===== config.mk =====
export PLATFORM = asap7
export DESIGN_NAME = demux_m_flat
export DESIGN_NICKNAME = d
export VERILOG_FILES = /design/src/rtl/demux_m_if.sv /design/src/rtl/demux_m.sv /design/src/flat_wrapper.sv
export SDC_FILE = /design/constraint.sdc
export NUM_CORES = 1
export LEC_CHECK = 0
export BUFFER_PORTS_ARGS = -buffer_cell BUFx4_ASAP7_75t_R
export CORE_MARGIN = 1
export CORE_UTILIZATION = 41
export CORNER = TC
export DETAILED_ROUTE_END_ITERATION = 6
export PLACE_DENSITY = 0.77
export SLEW_MARGIN = 20
export SYNTH_ARGS = -nofsm -noshare
export SYNTH_HDL_FRONTEND = slang
export SYNTH_SLANG_ARGS = --single-unit
export TNS_END_PERCENT = 10

===== constraint.sdc =====
# times in ps, capacitances in fF
create_clock -name clk -period 290 [get_ports clk]
set_clock_uncertainty 5 [all_clocks]
set_input_delay 43.5 -clock clk [delete_from_list [all_inputs] [get_ports clk]]
set_output_delay 43.5 -clock clk [all_outputs]
set_load 2 [all_outputs]

===== src/rtl/demux_m_if.sv =====
// Stream bundle for the 1-to-2 demultiplexer: one input port, two output
// ports and the per-output delivery counters.
interface demux_m_if #(
    parameter int WIDTH = 8,
    parameter int CNT_W = 8
);
    logic [WIDTH-1:0] data_in;
    logic             sel_a;
    logic             in_valid;
    logic             in_ready;
    logic [WIDTH-1:0] data_a;
    logic             a_valid;
    logic             a_ready;
    logic [WIDTH-1:0] data_b;
    logic             b_valid;
    logic             b_ready;
    logic [CNT_W-1:0] cnt_a;
    logic [CNT_W-1:0] cnt_b;

    modport master (
        output data_in, sel_a, in_valid, a_ready, b_ready,
        input  in_ready, data_a, a_valid, data_b, b_valid, cnt_a, cnt_b
    );

    modport slave (
        input  data_in, sel_a, in_valid, a_ready, b_ready,
        output in_ready, data_a, a_valid, data_b, b_valid, cnt_a, cnt_b
    );
endinterface


===== src/rtl/demux_m.sv =====
// Registered 1-to-2 stream demultiplexer with a one-entry holding register
// per output and per-output delivered-word counters.
module demux_m #(
    parameter int WIDTH = 8,
    parameter int CNT_W = 8
) (
    input logic     clk,
    input logic     rst,
    demux_m_if.slave bus
);
    logic [WIDTH-1:0] data_a_q;
    logic [WIDTH-1:0] data_b_q;
    logic             a_valid_q;
    logic             b_valid_q;
    logic [CNT_W-1:0] cnt_a_q;
    logic [CNT_W-1:0] cnt_b_q;

    logic a_take;
    logic b_take;
    logic a_free;
    logic b_free;
    logic in_rdy;
    logic in_xfer;
    logic load_a;
    logic load_b;

    assign a_take = a_valid_q & bus.a_ready;
    assign b_take = b_valid_q & bus.b_ready;

    // A slot is free if empty or being drained this cycle.
    assign a_free = ~a_valid_q | bus.a_ready;
    assign b_free = ~b_valid_q | bus.b_ready;

    assign in_rdy  = bus.sel_a ? a_free : b_free;
    assign in_xfer = bus.in_valid & in_rdy;
    assign load_a  = in_xfer & bus.sel_a;
    assign load_b  = in_xfer & ~bus.sel_a;

    always_ff @(posedge clk or posedge rst) begin
        if (rst) begin
            data_a_q  <= '0;
            a_valid_q <= 1'b0;
        end else if (load_a) begin
            data_a_q  <= bus.data_in;
            a_valid_q <= 1'b1;
        end else if (a_take) begin
            a_valid_q <= 1'b0;
        end
    end

    always_ff @(posedge clk or posedge rst) begin
        if (rst) begin
            data_b_q  <= '0;
            b_valid_q <= 1'b0;
        end else if (load_b) begin
            data_b_q  <= bus.data_in;
            b_valid_q <= 1'b1;
        end else if (b_take) begin
            b_valid_q <= 1'b0;
        end
    end

    always_ff @(posedge clk or posedge rst) begin
        if (rst) begin
            cnt_a_q <= '0;
        end else if (a_take) begin
            cnt_a_q <= cnt_a_q + 1'b1;
        end
    end

    always_ff @(posedge clk or posedge rst) begin
        if (rst) begin
            cnt_b_q <= '0;
        end else if (b_take) begin
            cnt_b_q <= cnt_b_q + 1'b1;
        end
    end

    assign bus.in_ready = in_rdy;
    assign bus.data_a   = data_a_q;
    assign bus.a_valid  = a_valid_q;
    assign bus.data_b   = data_b_q;
    assign bus.b_valid  = b_valid_q;
    assign bus.cnt_a    = cnt_a_q;
    assign bus.cnt_b    = cnt_b_q;
endmodule


===== src/flat_wrapper.sv =====
// flat-port wrapper written by rule: the top's interface ports become plain ports
module demux_m_flat 
#(
    parameter int WIDTH = 8,
    parameter int CNT_W = 8
)
  (clk, rst, bus_data_in, bus_sel_a, bus_in_valid, bus_a_ready, bus_b_ready, bus_in_ready, bus_data_a, bus_a_valid, bus_data_b, bus_b_valid, bus_cnt_a, bus_cnt_b);
  demux_m_if #(.WIDTH(WIDTH), .CNT_W(CNT_W)) bus_i ();
  input logic clk;
  input logic rst;
  input wire logic [$bits(bus_i.data_in)-1:0] bus_data_in;
  input wire logic [$bits(bus_i.sel_a)-1:0] bus_sel_a;
  input wire logic [$bits(bus_i.in_valid)-1:0] bus_in_valid;
  input wire logic [$bits(bus_i.a_ready)-1:0] bus_a_ready;
  input wire logic [$bits(bus_i.b_ready)-1:0] bus_b_ready;
  output wire logic [$bits(bus_i.in_ready)-1:0] bus_in_ready;
  output wire logic [$bits(bus_i.data_a)-1:0] bus_data_a;
  output wire logic [$bits(bus_i.a_valid)-1:0] bus_a_valid;
  output wire logic [$bits(bus_i.data_b)-1:0] bus_data_b;
  output wire logic [$bits(bus_i.b_valid)-1:0] bus_b_valid;
  output wire logic [$bits(bus_i.cnt_a)-1:0] bus_cnt_a;
  output wire logic [$bits(bus_i.cnt_b)-1:0] bus_cnt_b;
  assign bus_i.data_in = bus_data_in;
  assign bus_i.sel_a = bus_sel_a;
  assign bus_i.in_valid = bus_in_valid;
  assign bus_i.a_ready = bus_a_ready;
  assign bus_i.b_ready = bus_b_ready;
  assign bus_in_ready = bus_i.in_ready;
  assign bus_data_a = bus_i.data_a;
  assign bus_a_valid = bus_i.a_valid;
  assign bus_data_b = bus_i.data_b;
  assign bus_b_valid = bus_i.b_valid;
  assign bus_cnt_a = bus_i.cnt_a;
  assign bus_cnt_b = bus_i.cnt_b;
  demux_m #(.WIDTH(WIDTH), .CNT_W(CNT_W)) u_core (.clk(clk), .rst(rst), .bus(bus_i));
endmodule

===== asap7_excerpts/config.mk =====
# Some lines of asap7/config.mk
# A value set with ?= is a default, which the design's own settings replace.
export DONT_USE_CELLS          = *x1p*_ASAP7* *xp*_ASAP7*
export DONT_USE_CELLS          += SDF* ICG*
export IO_PLACER_H             ?= M4
export IO_PLACER_V             ?= M5
export PLACE_DENSITY ?= 0.60
export MIN_ROUTING_LAYER       ?= M2
export MIN_CLK_ROUTING_LAYER   ?= M4
export MAX_ROUTING_LAYER       ?= M7

===== asap7_excerpts/tech.lef =====
# Some lines of asap7/lef/asap7_tech_1x_201209.lef
LAYER M1
  TYPE ROUTING ;
  DIRECTION VERTICAL ;
  PITCH 0.036 ;
  WIDTH 0.018 ;
END M1
LAYER M2
  TYPE ROUTING ;
  DIRECTION HORIZONTAL ;
  WIDTH 0.018 ;
  PITCH 0.045 0.036 ;
END M2
LAYER M3
  TYPE ROUTING ;
  DIRECTION VERTICAL ;
  PITCH 0.036 ;
  WIDTH 0.018 ;
END M3
LAYER M4
  TYPE ROUTING ;
  DIRECTION HORIZONTAL ;
  PITCH 0.048 ;
  WIDTH 0.024 ;
END M4
LAYER M5
  TYPE ROUTING ;
  DIRECTION VERTICAL ;
  PITCH 0.048 ;
  WIDTH 0.024 ;
END M5
LAYER M6
  TYPE ROUTING ;
  DIRECTION HORIZONTAL ;
  PITCH 0.064 ;
  WIDTH 0.032 ;
END M6
LAYER M7
  TYPE ROUTING ;
  DIRECTION VERTICAL ;
  PITCH 0.064 ;
  WIDTH 0.032 ;
  TYPE ROUTING ;
  DIRECTION VERTICAL ;
END M7
# Some lines of asap7/lef/asap7sc7p5t_28_R_1x_220121a.lef
SITE asap7sc7p5t
  CLASS CORE ;
  SIZE 0.054 BY 0.270 ;
END asap7sc7p5t

===== asap7_excerpts/setRC.tcl =====
# Some lines of asap7/setRC.tcl
# Resistance in kohm and capacitance in fF, per um of wire. Final timing uses extracted values instead.
set_layer_rc -layer M2 -resistance 4.62311E-02 -capacitance 1.84542E-01
set_layer_rc -layer M3 -resistance 3.63251E-02 -capacitance 1.53955E-01
set_layer_rc -layer M4 -resistance 2.03083E-02 -capacitance 1.89434E-01
set_layer_rc -layer M5 -resistance 1.93005E-02 -capacitance 1.71593E-01
set_layer_rc -layer M6 -resistance 1.18619E-02 -capacitance 1.76146E-01
set_layer_rc -layer M7 -resistance 1.25311E-02 -capacitance 1.47030E-01
set_wire_rc -signal -resistance 3.23151E-02 -capacitance 1.73323E-01
set_wire_rc -clock -resistance 5.13971E-02 -capacitance 1.44549E-01

===== asap7_excerpts/cells.lib =====
/* Parts of the Liberty data used for synthesis and timing (excerpt, values as in the source). It
   holds, for a selection of cell families, the type with the most instances after synthesis of the
   first run. Some cells of the worst setup path after layout of the first run are included. Delay
   tables are given for some arcs of that path. Where several tables fit an arc's edges, the slowest
   sets its delay; tables that set no delay on this path are left out. The other tables are samples,
   cut to their first index points. All files have the units and conditions of the first. Other
   cells, attributes and tables are omitted. */
/* asap7/lib/NLDM/asap7sc7p5t_AO_RVT_TT_nldm_211120.lib.gz */
library (asap7sc7p5t_AO_RVT_TT_nldm_211120) {
  delay_model : table_lookup;
  capacitive_load_unit (1,ff);
  leakage_power_unit : "1pW";
  time_unit : "1ps";
  voltage_unit : "1V";
  nom_temperature : 25;
  nom_voltage : 0.7;
  operating_conditions (PVT_0P7V_25C) {
    process : 1;
    temperature : 25;
    voltage : 0.7;
  }
  lu_table_template (delay_template_7x7_x1) {
    variable_1 : input_net_transition;
    variable_2 : total_output_net_capacitance;
  }
  cell (AOI21x1_ASAP7_75t_R) {
    area : 0.11664;
    pin (Y) {
      direction : output;
      function : "(!A1 * !B) + (!A2 * !B)";
      timing () {
        related_pin : "B";
        timing_sense : negative_unate;
        timing_type : combinational;
        when : "(A1 * !A2)";
        cell_rise (delay_template_7x7_x1) {
          index_1 ("5, 10, 20, 40, 80, 160, 320");
          index_2 ("0.36, 0.72, 1.44, 2.88, 5.76, 11.52, 23.04");
          values ( \
            "8.80199, 10.2761, 13.1697, 18.8431, 30.0584, 52.3643, 96.8933", \
            "10.3047, 11.7541, 14.7002, 20.4118, 31.6265, 53.9589, 98.4339", \
            "13.0771, 14.8806, 17.9231, 23.5692, 34.8207, 57.2122, 101.641", \
            "16.8376, 19.17, 23.2923, 30.0869, 41.5055, 63.7484, 108.211", \
            "21.7051, 24.8988, 30.3837, 39.5375, 54.1464, 77.5279, 121.396", \
            "28.1571, 32.4026, 39.7459, 52.1511, 71.3536, 102.296, 149.052", \
            "36.7224, 42.3474, 52.0501, 68.4358, 94.4841, 135.466, 197.9" \
          );
        }
      }
    }
    pin (A1) {
      direction : input;
      capacitance : 1.11252;
    }
    pin (A2) {
      direction : input;
      capacitance : 0.963289;
    }
    pin (B) {
      direction : input;
      capacitance : 1.13437;
    }
  }
}
/* asap7/lib/NLDM/asap7sc7p5t_INVBUF_RVT_TT_nldm_220122.lib.gz */
library (asap7sc7p5t_INVBUF_RVT_TT_nldm_211120) {
  cell (INVx1_ASAP7_75t_R) {
    area : 0.04374;
    leakage_power () {
      value : 51.1588;
    }
    pin (Y) {
      direction : output;
      function : "!A";
    }
    pin (A) {
      direction : input;
      capacitance : 0.619928;
    }
  }
}
/* asap7/lib/NLDM/asap7sc7p5t_OA_RVT_TT_nldm_211120.lib.gz */
library (asap7sc7p5t_OA_RVT_TT_nldm_211120) {
  power_lut_template (power_template_7x7_x1) {
    variable_1 : input_transition_time;
    variable_2 : total_output_net_capacitance;
  }
  cell (OA21x2_ASAP7_75t_R) {
    area : 0.10206;
    leakage_power () {
      value : 177.822;
    }
    pin (Y) {
      direction : output;
      function : "(A1 * B) + (A2 * B)";
      internal_power () {
        related_pin : "B";
        when : "(!A1 * A2)";
        rise_power (power_template_7x7_x1) {
          index_1 ("5, 10");
          index_2 ("1.44, 2.88, 5.76");
          values ( \
            "0.171632, 0.179926, 0.188341", \
            "0.167973, 0.176017, 0.184647" \
          );
        }
      }
    }
    pin (A1) {
      direction : input;
      capacitance : 0.554684;
    }
    pin (A2) {
      direction : input;
      capacitance : 0.584891;
    }
    pin (B) {
      direction : input;
      capacitance : 0.572654;
    }
  }
}
/* asap7/lib/NLDM/asap7sc7p5t_SEQ_RVT_TT_nldm_220123.lib */
library (asap7sc7p5t_SEQ_RVT_TT_nldm_220123) {
  lu_table_template (delay_template_7x7) {
    variable_1 : input_net_transition;
    variable_2 : total_output_net_capacitance;
  }
  power_lut_template (passive_power_template_7x1) {
    variable_1 : input_transition_time;
  }
  cell (DFFASRHQNx1_ASAP7_75t_R) {
    area : 0.37908;
    leakage_power () {
      value : 288.555;
    }
    pin (QN) {
      direction : output;
      function : "IQN";
      timing () {
        related_pin : "CLK";
        timing_sense : non_unate;
        timing_type : rising_edge;
        cell_rise (delay_template_7x7) {
          index_1 ("5, 10, 20, 40, 80, 160, 320");
          index_2 ("0.72, 1.44, 2.88, 5.76, 11.52, 23.04, 46.08");
          values ( \
            "51.286, 56.4726, 65.0016, 79.1087, 103.387, 149.391, 240.437", \
            "53.0107, 58.1956, 66.7304, 80.8384, 105.117, 151.12, 242.151", \
            "56.3661, 61.5683, 70.0939, 84.197, 108.496, 154.343, 245.679", \
            "61.9452, 67.1315, 75.668, 89.7751, 114.05, 160.054, 251.087", \
            "69.8395, 75.034, 83.5705, 97.6775, 121.97, 167.944, 259.157", \
            "80.5917, 85.7686, 94.3048, 108.414, 132.658, 178.637, 269.669", \
            "94.6007, 99.7828, 108.309, 122.414, 146.703, 192.672, 283.54" \
          );
        }
      }
    }
    pin (CLK) {
      direction : input;
      capacitance : 0.462899;
      internal_power () {
        when : "(!D * !RESETN * !SETN * !QN)";
        rise_power (passive_power_template_7x1) {
          index_1 ("5, 10, 20");
          values ( \
            "0.267014, 0.264108, 0.259228" \
          );
        }
      }
    }
    pin (D) {
      direction : input;
      capacitance : 0.561679;
    }
    pin (RESETN) {
      direction : input;
      capacitance : 0.73979;
    }
    pin (SETN) {
      direction : input;
      capacitance : 1.07945;
    }
    ff (IQN,IQNN) {
      clear : "!SETN";
      clocked_on : "CLK";
      next_state : "!D";
      preset : "!RESETN";
    }
  }
}
/* asap7/lib/NLDM/asap7sc7p5t_SIMPLE_RVT_TT_nldm_211120.lib.gz */
library (asap7sc7p5t_SIMPLE_RVT_TT_nldm_211120) {
  lu_table_template (delay_template_7x7_x1) {
    variable_1 : input_net_transition;
    variable_2 : total_output_net_capacitance;
  }
  cell (NAND2x1_ASAP7_75t_R) {
    area : 0.08748;
    leakage_power () {
      value : 91.2355;
    }
    pin (Y) {
      direction : output;
      function : "(!A) + (!B)";
    }
    pin (A) {
      direction : input;
      capacitance : 0.990183;
    }
    pin (B) {
      direction : input;
      capacitance : 0.990331;
    }
  }
  cell (NOR2x1_ASAP7_75t_R) {
    area : 0.08748;
    pin (Y) {
      direction : output;
      function : "(!A * !B)";
      timing () {
        related_pin : "A";
        timing_sense : negative_unate;
        timing_type : combinational;
        cell_fall (delay_template_7x7_x1) {
          index_1 ("5, 10, 20, 40, 80, 160, 320");
          index_2 ("0.72, 1.44, 2.88, 5.76, 11.52, 23.04, 46.08");
          values ( \
            "8.83461, 11.2902, 16.0554, 25.5098, 44.2262, 81.657, 156.35", \
            "10.4794, 12.9493, 17.715, 27.2421, 45.9406, 83.2895, 157.99", \
            "13.661, 16.4268, 21.2972, 30.6636, 49.3392, 86.7716, 161.498", \
            "18.1092, 21.9899, 28.065, 37.7846, 56.781, 93.8669, 168.34", \
            "24.4864, 29.4085, 37.7984, 50.833, 71.2877, 108.57, 182.611", \
            "33.0952, 39.8485, 51.2644, 69.1063, 96.1583, 137.733, 211.773", \
            "45.3213, 54.3711, 69.6452, 93.8672, 130.264, 186.34, 269.013" \
          );
        }
      }
    }
    pin (A) {
      direction : input;
      capacitance : 1.00136;
    }
    pin (B) {
      direction : input;
      capacitance : 1.01718;
    }
  }
}

### Use of the excerpt's cells after synthesis of the first run

Cells by type:

| cell | count | area (µm²) |
|---|---|---|
| INVx1 | 37 | 1.618 |
| DFFASRHQNx1 | 34 | 12.889 |
| OA21x2 | 17 | 1.735 |
| NAND2x1 | 16 | 1.400 |
| NOR2x1 | 3 | 0.262 |
| AOI21x1 | 1 | 0.117 |
| types not in the excerpt (14) | 42 | 4.680 |
| all cells | 150 | 22.701 |

### Worst setup path after layout of the first run, arc by arc

Loads are pin plus wire capacitance. Wire resistance can move a delay away from a plain table lookup.

| start of the path | value |
|---|---|
| path kind | register to output |
| clock arrival at the launching flip-flop | 49.4 ps |

Arc by arc:

| cell | timing arc | edge in and out | input wire delay (ps) | input transition (ps) | fanout | output load (fF) | arc delay (ps) |
|---|---|---|---|---|---|---|---|
| DFFASRHQNx1 | CLK to QN | rise to rise | 0.0 | 28.6 | 4 | 3.15 | 73.7 |
| NOR2x1 | A to Y | rise to fall | 0.3 | 42.2 | 3 | 2.39 | 26.3 |
| AND2x2 | B to Y | fall to fall | 0.4 | 28.4 | 1 | 1.20 | 26.5 |
| AOI21x1 | B to Y | fall to rise | 0.1 | 9.4 | 1 | 0.60 | 11.1 |
| BUFx4 | A to Y | rise to rise | 0.0 | 16.0 | 1 | 2.21 | 26.6 |

| at the end point | value |
|---|---|
| arrival time | 214.8 ps |
| data required time | 241.5 ps |
| path slack | 26.7 ps |

==> results of run 1 <==
cell usage after synthesis, types with 2 or more instances:
master | n | share of area [%]
INVx1 | 37 | 7.1
DFFASRHQNx1 | 34 | 57
OA21x2 | 17 | 7.6
NAND2x1 | 16 | 6.2
XNOR2x2 | 8 | 5.7
AND2x2 | 5 | 1.9
OR3x1 | 5 | 1.9
OR5x1 | 4 | 2.1
XNOR2x1 | 4 | 3.1
AO21x1 | 3 | 1.2
NOR2x1 | 3 | 1.2
BUFx2 | 2 | 0.64
BUFx3 | 2 | 0.77
INVx2 | 2 | 0.51
OAI21x1 | 2 | 1.0
OR4x1 | 2 | 0.90
flip-flops by register name (all words and copies together) (netlist names):
name and flops:
u_core.bus.a_valid 1, u_core.bus.b_valid 1, u_core.bus.cnt_a 8, u_core.bus.cnt_b 8
u_core.bus.data_a 8, u_core.bus.data_b 8
per-layer routing:
metal,vias up,GRT usage [%]
M5,0,3.58
M7,-,0
M2,830,11.7
M1,586,-
M3,85,11.1
M6,0,0
M4,39,2.41
cell type report:
cell class / count / area (µm²)
Sequential cell: 34 / 12.9
Tap cell: 54 / 1.57
Timing Repair Buffer: 52 / 5.25
Clock buffer: 7 / 0.773
Inverter: 39 / 1.74
Multi-Input combinational cell: 72 / 7.71
Fill cell: 294 / 22.5
Tie cell: 34 / 1.49
final timing paths:
| check | from | to | slack, ps | depth (start not counted) |
|---|---|---|---|---|
| max | u_core.bus.a_valid | bus_in_ready | 27 | 4 |
| min | bus_in_valid | u_core.bus.a_valid | 13 | 2 |
| max reg2reg | u_core.bus.b_valid | u_core.bus.data_b[2] | 55 | 5 |
| min reg2reg | u_core.bus.cnt_b[7] | u_core.bus.cnt_b[7] | 60 | 2 |
| max in group asynchronous | rst | u_core.bus.cnt_a[1] | 238 | 3 |
| min in group asynchronous | rst | u_core.bus.data_a[7] | 19 | 3 |
cells by family after synthesis:
kind of cell,count (synthesis),share of synthesized area (%)
flops,34,56.8
other cells,1,0.193
simple gates,37,14.9
xor+xnor,12,8.73
buf+inv,43,9.06
compound gates,23,10.3
metrics by stage:
step	power, mW	instance area (µm²)
6_report	0.545	31.4
5_1_grt	0.564	31.4
4_1_cts	0.548	31.4
3_5_place_dp	0.461	30.6
3_3_place_gp	0.458	30.6
2_1_floorplan	0.364	24.1
power groups by stage:
| stage | logic (mW) | registers (mW) | clock network (mW) |
|---|---|---|---|
| 2_1_floorplan | 0.135 | 0.230 | 0 |
| 5_1_grt | 0.234 | 0.235 | 0.0951 |
| 3_3_place_gp | 0.223 | 0.234 | 0 |
| 4_1_cts | 0.226 | 0.231 | 0.0911 |
| 3_5_place_dp | 0.225 | 0.236 | 0 |
| 6_report | 0.223 | 0.232 | 0.0896 |
==> flow_metrics.tcl, run 1 <==
set metrics [dict create \
    io_pins 49 \
    p_clk_share_pct 16.5 \
    fin_cells 292 \
    gp_congestion 0.500 \
    synthArstFlopShare_pct 100 \
    dieArea_um2 89.1 \
    endpoint_kind "output port" \
    final_common_cell "BUFx4" \
    drcViolationCount 0 \
    ys_warn_count 1 \
    final_cell_mix "BUFx4, INVx1, DFFASRHQNx1, TIEHIx1, OA21x2" \
    wl_per_cell_um 1.34 \
    intPower_mw 0.369 \
    grt_pass1_vias 1528 \
    power.switching_mw 0.176 \
    place_ws_ps 51.6 \
    synthDistinctLibCells 20 \
    slowest_delay_ps 74 \
    critPathLaunchType "register" \
    rows 27 \
    rsz0062_at_grt "false" \
    core_area_um2 53.9 \
    diodes 0 \
    fmax_mhz 3800 \
    clk_pin_slew_ps 29 \
    synthFlopType "DFFASRHQNx1" \
    dr_total_vias 1540 \
    outcome "completed" \
    drive_gt1_share_pct 38.7 \
    m3_length_um 187 \
    nets 252 \
    period_minus_slack_ps 263 \
    cts_tree "done" \
    crit_family "flip-flops" \
    hold_viol_final 0 \
    clock_latency_ps 50 \
    top_layer "M5" \
    cts_setup_buffers 0 \
    synthCells 150 \
    pwr-share-comb_pct 41.0 \
    p_leak_nw 20.9 \
    ys_seq_area_share_pct 56.8 \
    ir_worst_vdd_mv 3.00 \
    clockBufferDepth 2 \
    powerDensity_nw_per_um2 17300 \
    grtUsageTotal_pct 5.80 \
    wl_m4_um 35 \
    cts_root_buffer "BUFx2" \
    cpMaxStageDelayCell "DFFASRHQNx1" \
    power_frac_seq_pct 42.5 \
    drtAntennaViolNets 0 \
    relSlewSlack_pct 82.6 \
    drtIter0Drc 0 \
    die_w_um 9.44 \
    crit_fanout 4 \
    crit_buf_inv 1 \
    final_util_pct 58.3 \
    cts_made_buffers 5 \
    netlist_area_um2 22.7 \
    wl_um 391 \
    first_pass_iters 1 \
    cts-hold-fix-buffers 0 \
    h-tree-depth 2 \
    fp.dieH_um 9.44 \
    avgViaCountPerCell 5.27 \
    worstHoldPathType "input port to register" \
    slew_viol_final 0 \
    sw_frac_of_total_pct 32.3 \
    hpwl_um 314 \
    min_period_over_period_pct 90.8 \
    overflow 0 \
    synth_seq_cells 34 \
    start_util_pct 42.1 \
    m2_length_um 136 \
    cp.required_ps 242 \
    area_growth_pct 38.4 \
    grt_max_degree 19 \
    whs_ps 12.9 \
    grt_pass1_wl_um 652 \
    final.setup.tns_ps 0 \
    post_cts_resized 0 \
    drv_cap 0 \
    synth.avg_cell_area_um2 0.151 \
    setup_violations 0 \
    clock_sinks 34 \
    final.setup.worst_slack_ps 26.7 \
    worstMarginPinSlew_ps 55.7 \
    crit_chain "NOR2x1 -> AND2x2 -> AOI21x1 -> BUFx4" \
    crit_arrival_ps 215 \
    numPortBuffers 48 \
    critPathKind "register to output port" \
    place_inst 285 \
]
Note: power is estimated with default switching activity, not from simulation.
==> run 2, diff against run 1 <==
- CORE_ASPECT_RATIO: not set -> 0.7
- SETUP_SLACK_MARGIN: not set -> 30.0
==> run 2 against run 1 <==
Clock power up 2.3%; cell area down 1.0%; worst setup slack better by 18 ps; worst hold slack got worse by 1.5 ps; die area grew 0.54%; non-clock buffer count is 1 lower; via count down 1.6%; core utilization increased by 0.86 points; combinational power barely moved; maximum frequency increased by 7.4%; sequential power about the same; critical endpoint is now u_core.bus.cnt_a[7].
==> flow_metrics.tcl, run 2 (synthesized netlist as in run 1, its figures left out) <==
set metrics [dict create \
    outcome "completed" \
    cp.required_ps 317 \
    crit_arrival_ps 272 \
    dieArea_um2 89.6 \
    drcViolationCount 0 \
    critPathLaunchType "register" \
    gr-usage-m3_pct 10.8 \
    avgViaCountPerCell 5.37 \
    powerDensity_nw_per_um2 17500 \
    ir_worst_vdd_mv 6.71 \
    final.setup.tns_ps 0 \
    diodes 0 \
    grt.busiest_layer "M2" \
    place_inst 273 \
    die_w_um 10.9 \
    holdPathStages 2 \
    numPortBuffers 48 \
    first_pass_iters 3 \
    drtAntennaViolNets 0 \
    endpoint_kind "register" \
    core_area_um2 52.6 \
    hold_viol_final 0 \
    grtUsagem4_pct 2.12 \
    worstHoldPathType "input port to register" \
    overflow 0 \
    hpwl_um 315 \
    clock_sinks 34 \
    use_m2_pct 13.5 \
    io_pins 49 \
    pwr-share-comb_pct 40.8 \
    rsz0062_at_grt "false" \
    start_util_pct 43.2 \
    fillCellCount 297 \
    h-tree-depth 2 \
    rows 22 \
    final_util_pct 59.1 \
    area_growth_pct 37.0 \
    period_minus_slack_ps 245 \
    rr_worst_depth 4 \
    worstMarginPinSlew_ps 137 \
    fp.dieH_um 8.23 \
    clockBufferDepth 2 \
    cts_root_buffer "BUFx2" \
    wl_um 399 \
    r2r_slack_ps 45 \
    crit_fanout 5 \
    final_cell_mix "BUFx4, INVx1, DFFASRHQNx1, TIEHIx1, OA21x2" \
    grt_pass1_wl_um 681 \
    grtUsageTotal_pct 5.95 \
    power_frac_seq_pct 42.3 \
    fin_cells 282 \
    dr_total_vias 1515 \
    relSlewSlack_pct 57.2 \
    place_ws_ps 40.5 \
    nets 251 \
    min_period_over_period_pct 84.6 \
    drv_cap 0 \
    intPower_mw 0.369 \
    fmax_mhz 4080 \
    drtIter0Drc 17 \
    setup_violations 0 \
    wl_per_cell_um 1.41 \
    p_leak_nw 20.8 \
    grt_pass1_vias 1514 \
    whs_ps 11.4 \
    power.total_mw 0.545 \
    p_clk_share_pct 16.8 \
    critPathKind "register to register" \
    sw_frac_of_total_pct 32.3 \
    clk_pin_slew_ps 33 \
    clock_latency_ps 51 \
    final_common_cell "BUFx4" \
    cts_tree "done" \
    final.setup.worst_slack_ps 44.8 \
    drive_gt1_share_pct 38.7 \
    power.switching_mw 0.176 \
    finalInstanceArea_um2 31.1 \
    grt_max_degree 35 \
    slew_viol_final 0 \
    gp_congestion 0.500 \
    cts_made_buffers 5 \
    postPlaceCellArea_um2 30.2 \
]
run 2: cell types whose count changed in the layout (fill, tap and decap cells not counted):
| cell | delta |
|---|---|
| BUFx4f | +1 |
| BUFx8 | +1 |
| BUFx2 | +1 |
| BUFx10 | -1 |
| BUFx3 | -1 |
| BUFx4 | -1 |
run 2: final cells by class:
class	instances	area, µm²	area share, %
inverter	39	1.74	5.58
sequential	34	12.9	41.4
tap	44	1.28	4.13
timing repair buffer	51	5.18	16.6
tie	34	1.49	4.78
clock buffer	8	0.816	2.63
multi-input combinational	72	7.71	24.8
run 2: worst max-delay path: stages, from the launching register on:
cell	delay [ps]
DFFASRHQNx1	69
BUFx3	26
OR5x1	54
OR5x1	57
XNOR2x1	14
run 2: timing repair:
action / CTS / global route
gates resized for setup: 0 / 1
setup buffers: 1 / 0
setup endpoints to repair: 1 / 1
hold buffers: 0 / 0
pin swaps: 0 / 2
run 2: per-layer routing:
layer,share of wire (%),wire length [µm],vias up
M1,-,-,586
M2,40,161,799
M3,45,179,99
M4,9.0,36,31
M5,5.5,22,0
M6,0,0,0
M7,0,0,-
run 2: final timing paths:
path / from / to
hold / removal: bus_in_valid / u_core.bus.b_valid
hold reg to reg: u_core.bus.cnt_b[7] / u_core.bus.cnt_b[7]
min in group asynchronous: rst / u_core.bus.data_b[4]
max in group asynchronous: rst / u_core.bus.data_a[1]
setup / recovery: u_core.bus.a_valid / u_core.bus.cnt_a[7]
setup reg to reg: u_core.bus.a_valid / u_core.bus.cnt_a[7]
run 2: power by group through the flow:
stage	combinational (mW)	sequential [mW]	clock [mW]
4_1_cts	0.226	0.231	0.0929
6_report	0.223	0.231	0.0917
5_1_grt	0.233	0.234	0.0975
3_5_place_dp	0.224	0.236	0
3_3_place_gp	0.222	0.235	0
2_1_floorplan	0.135	0.230	0
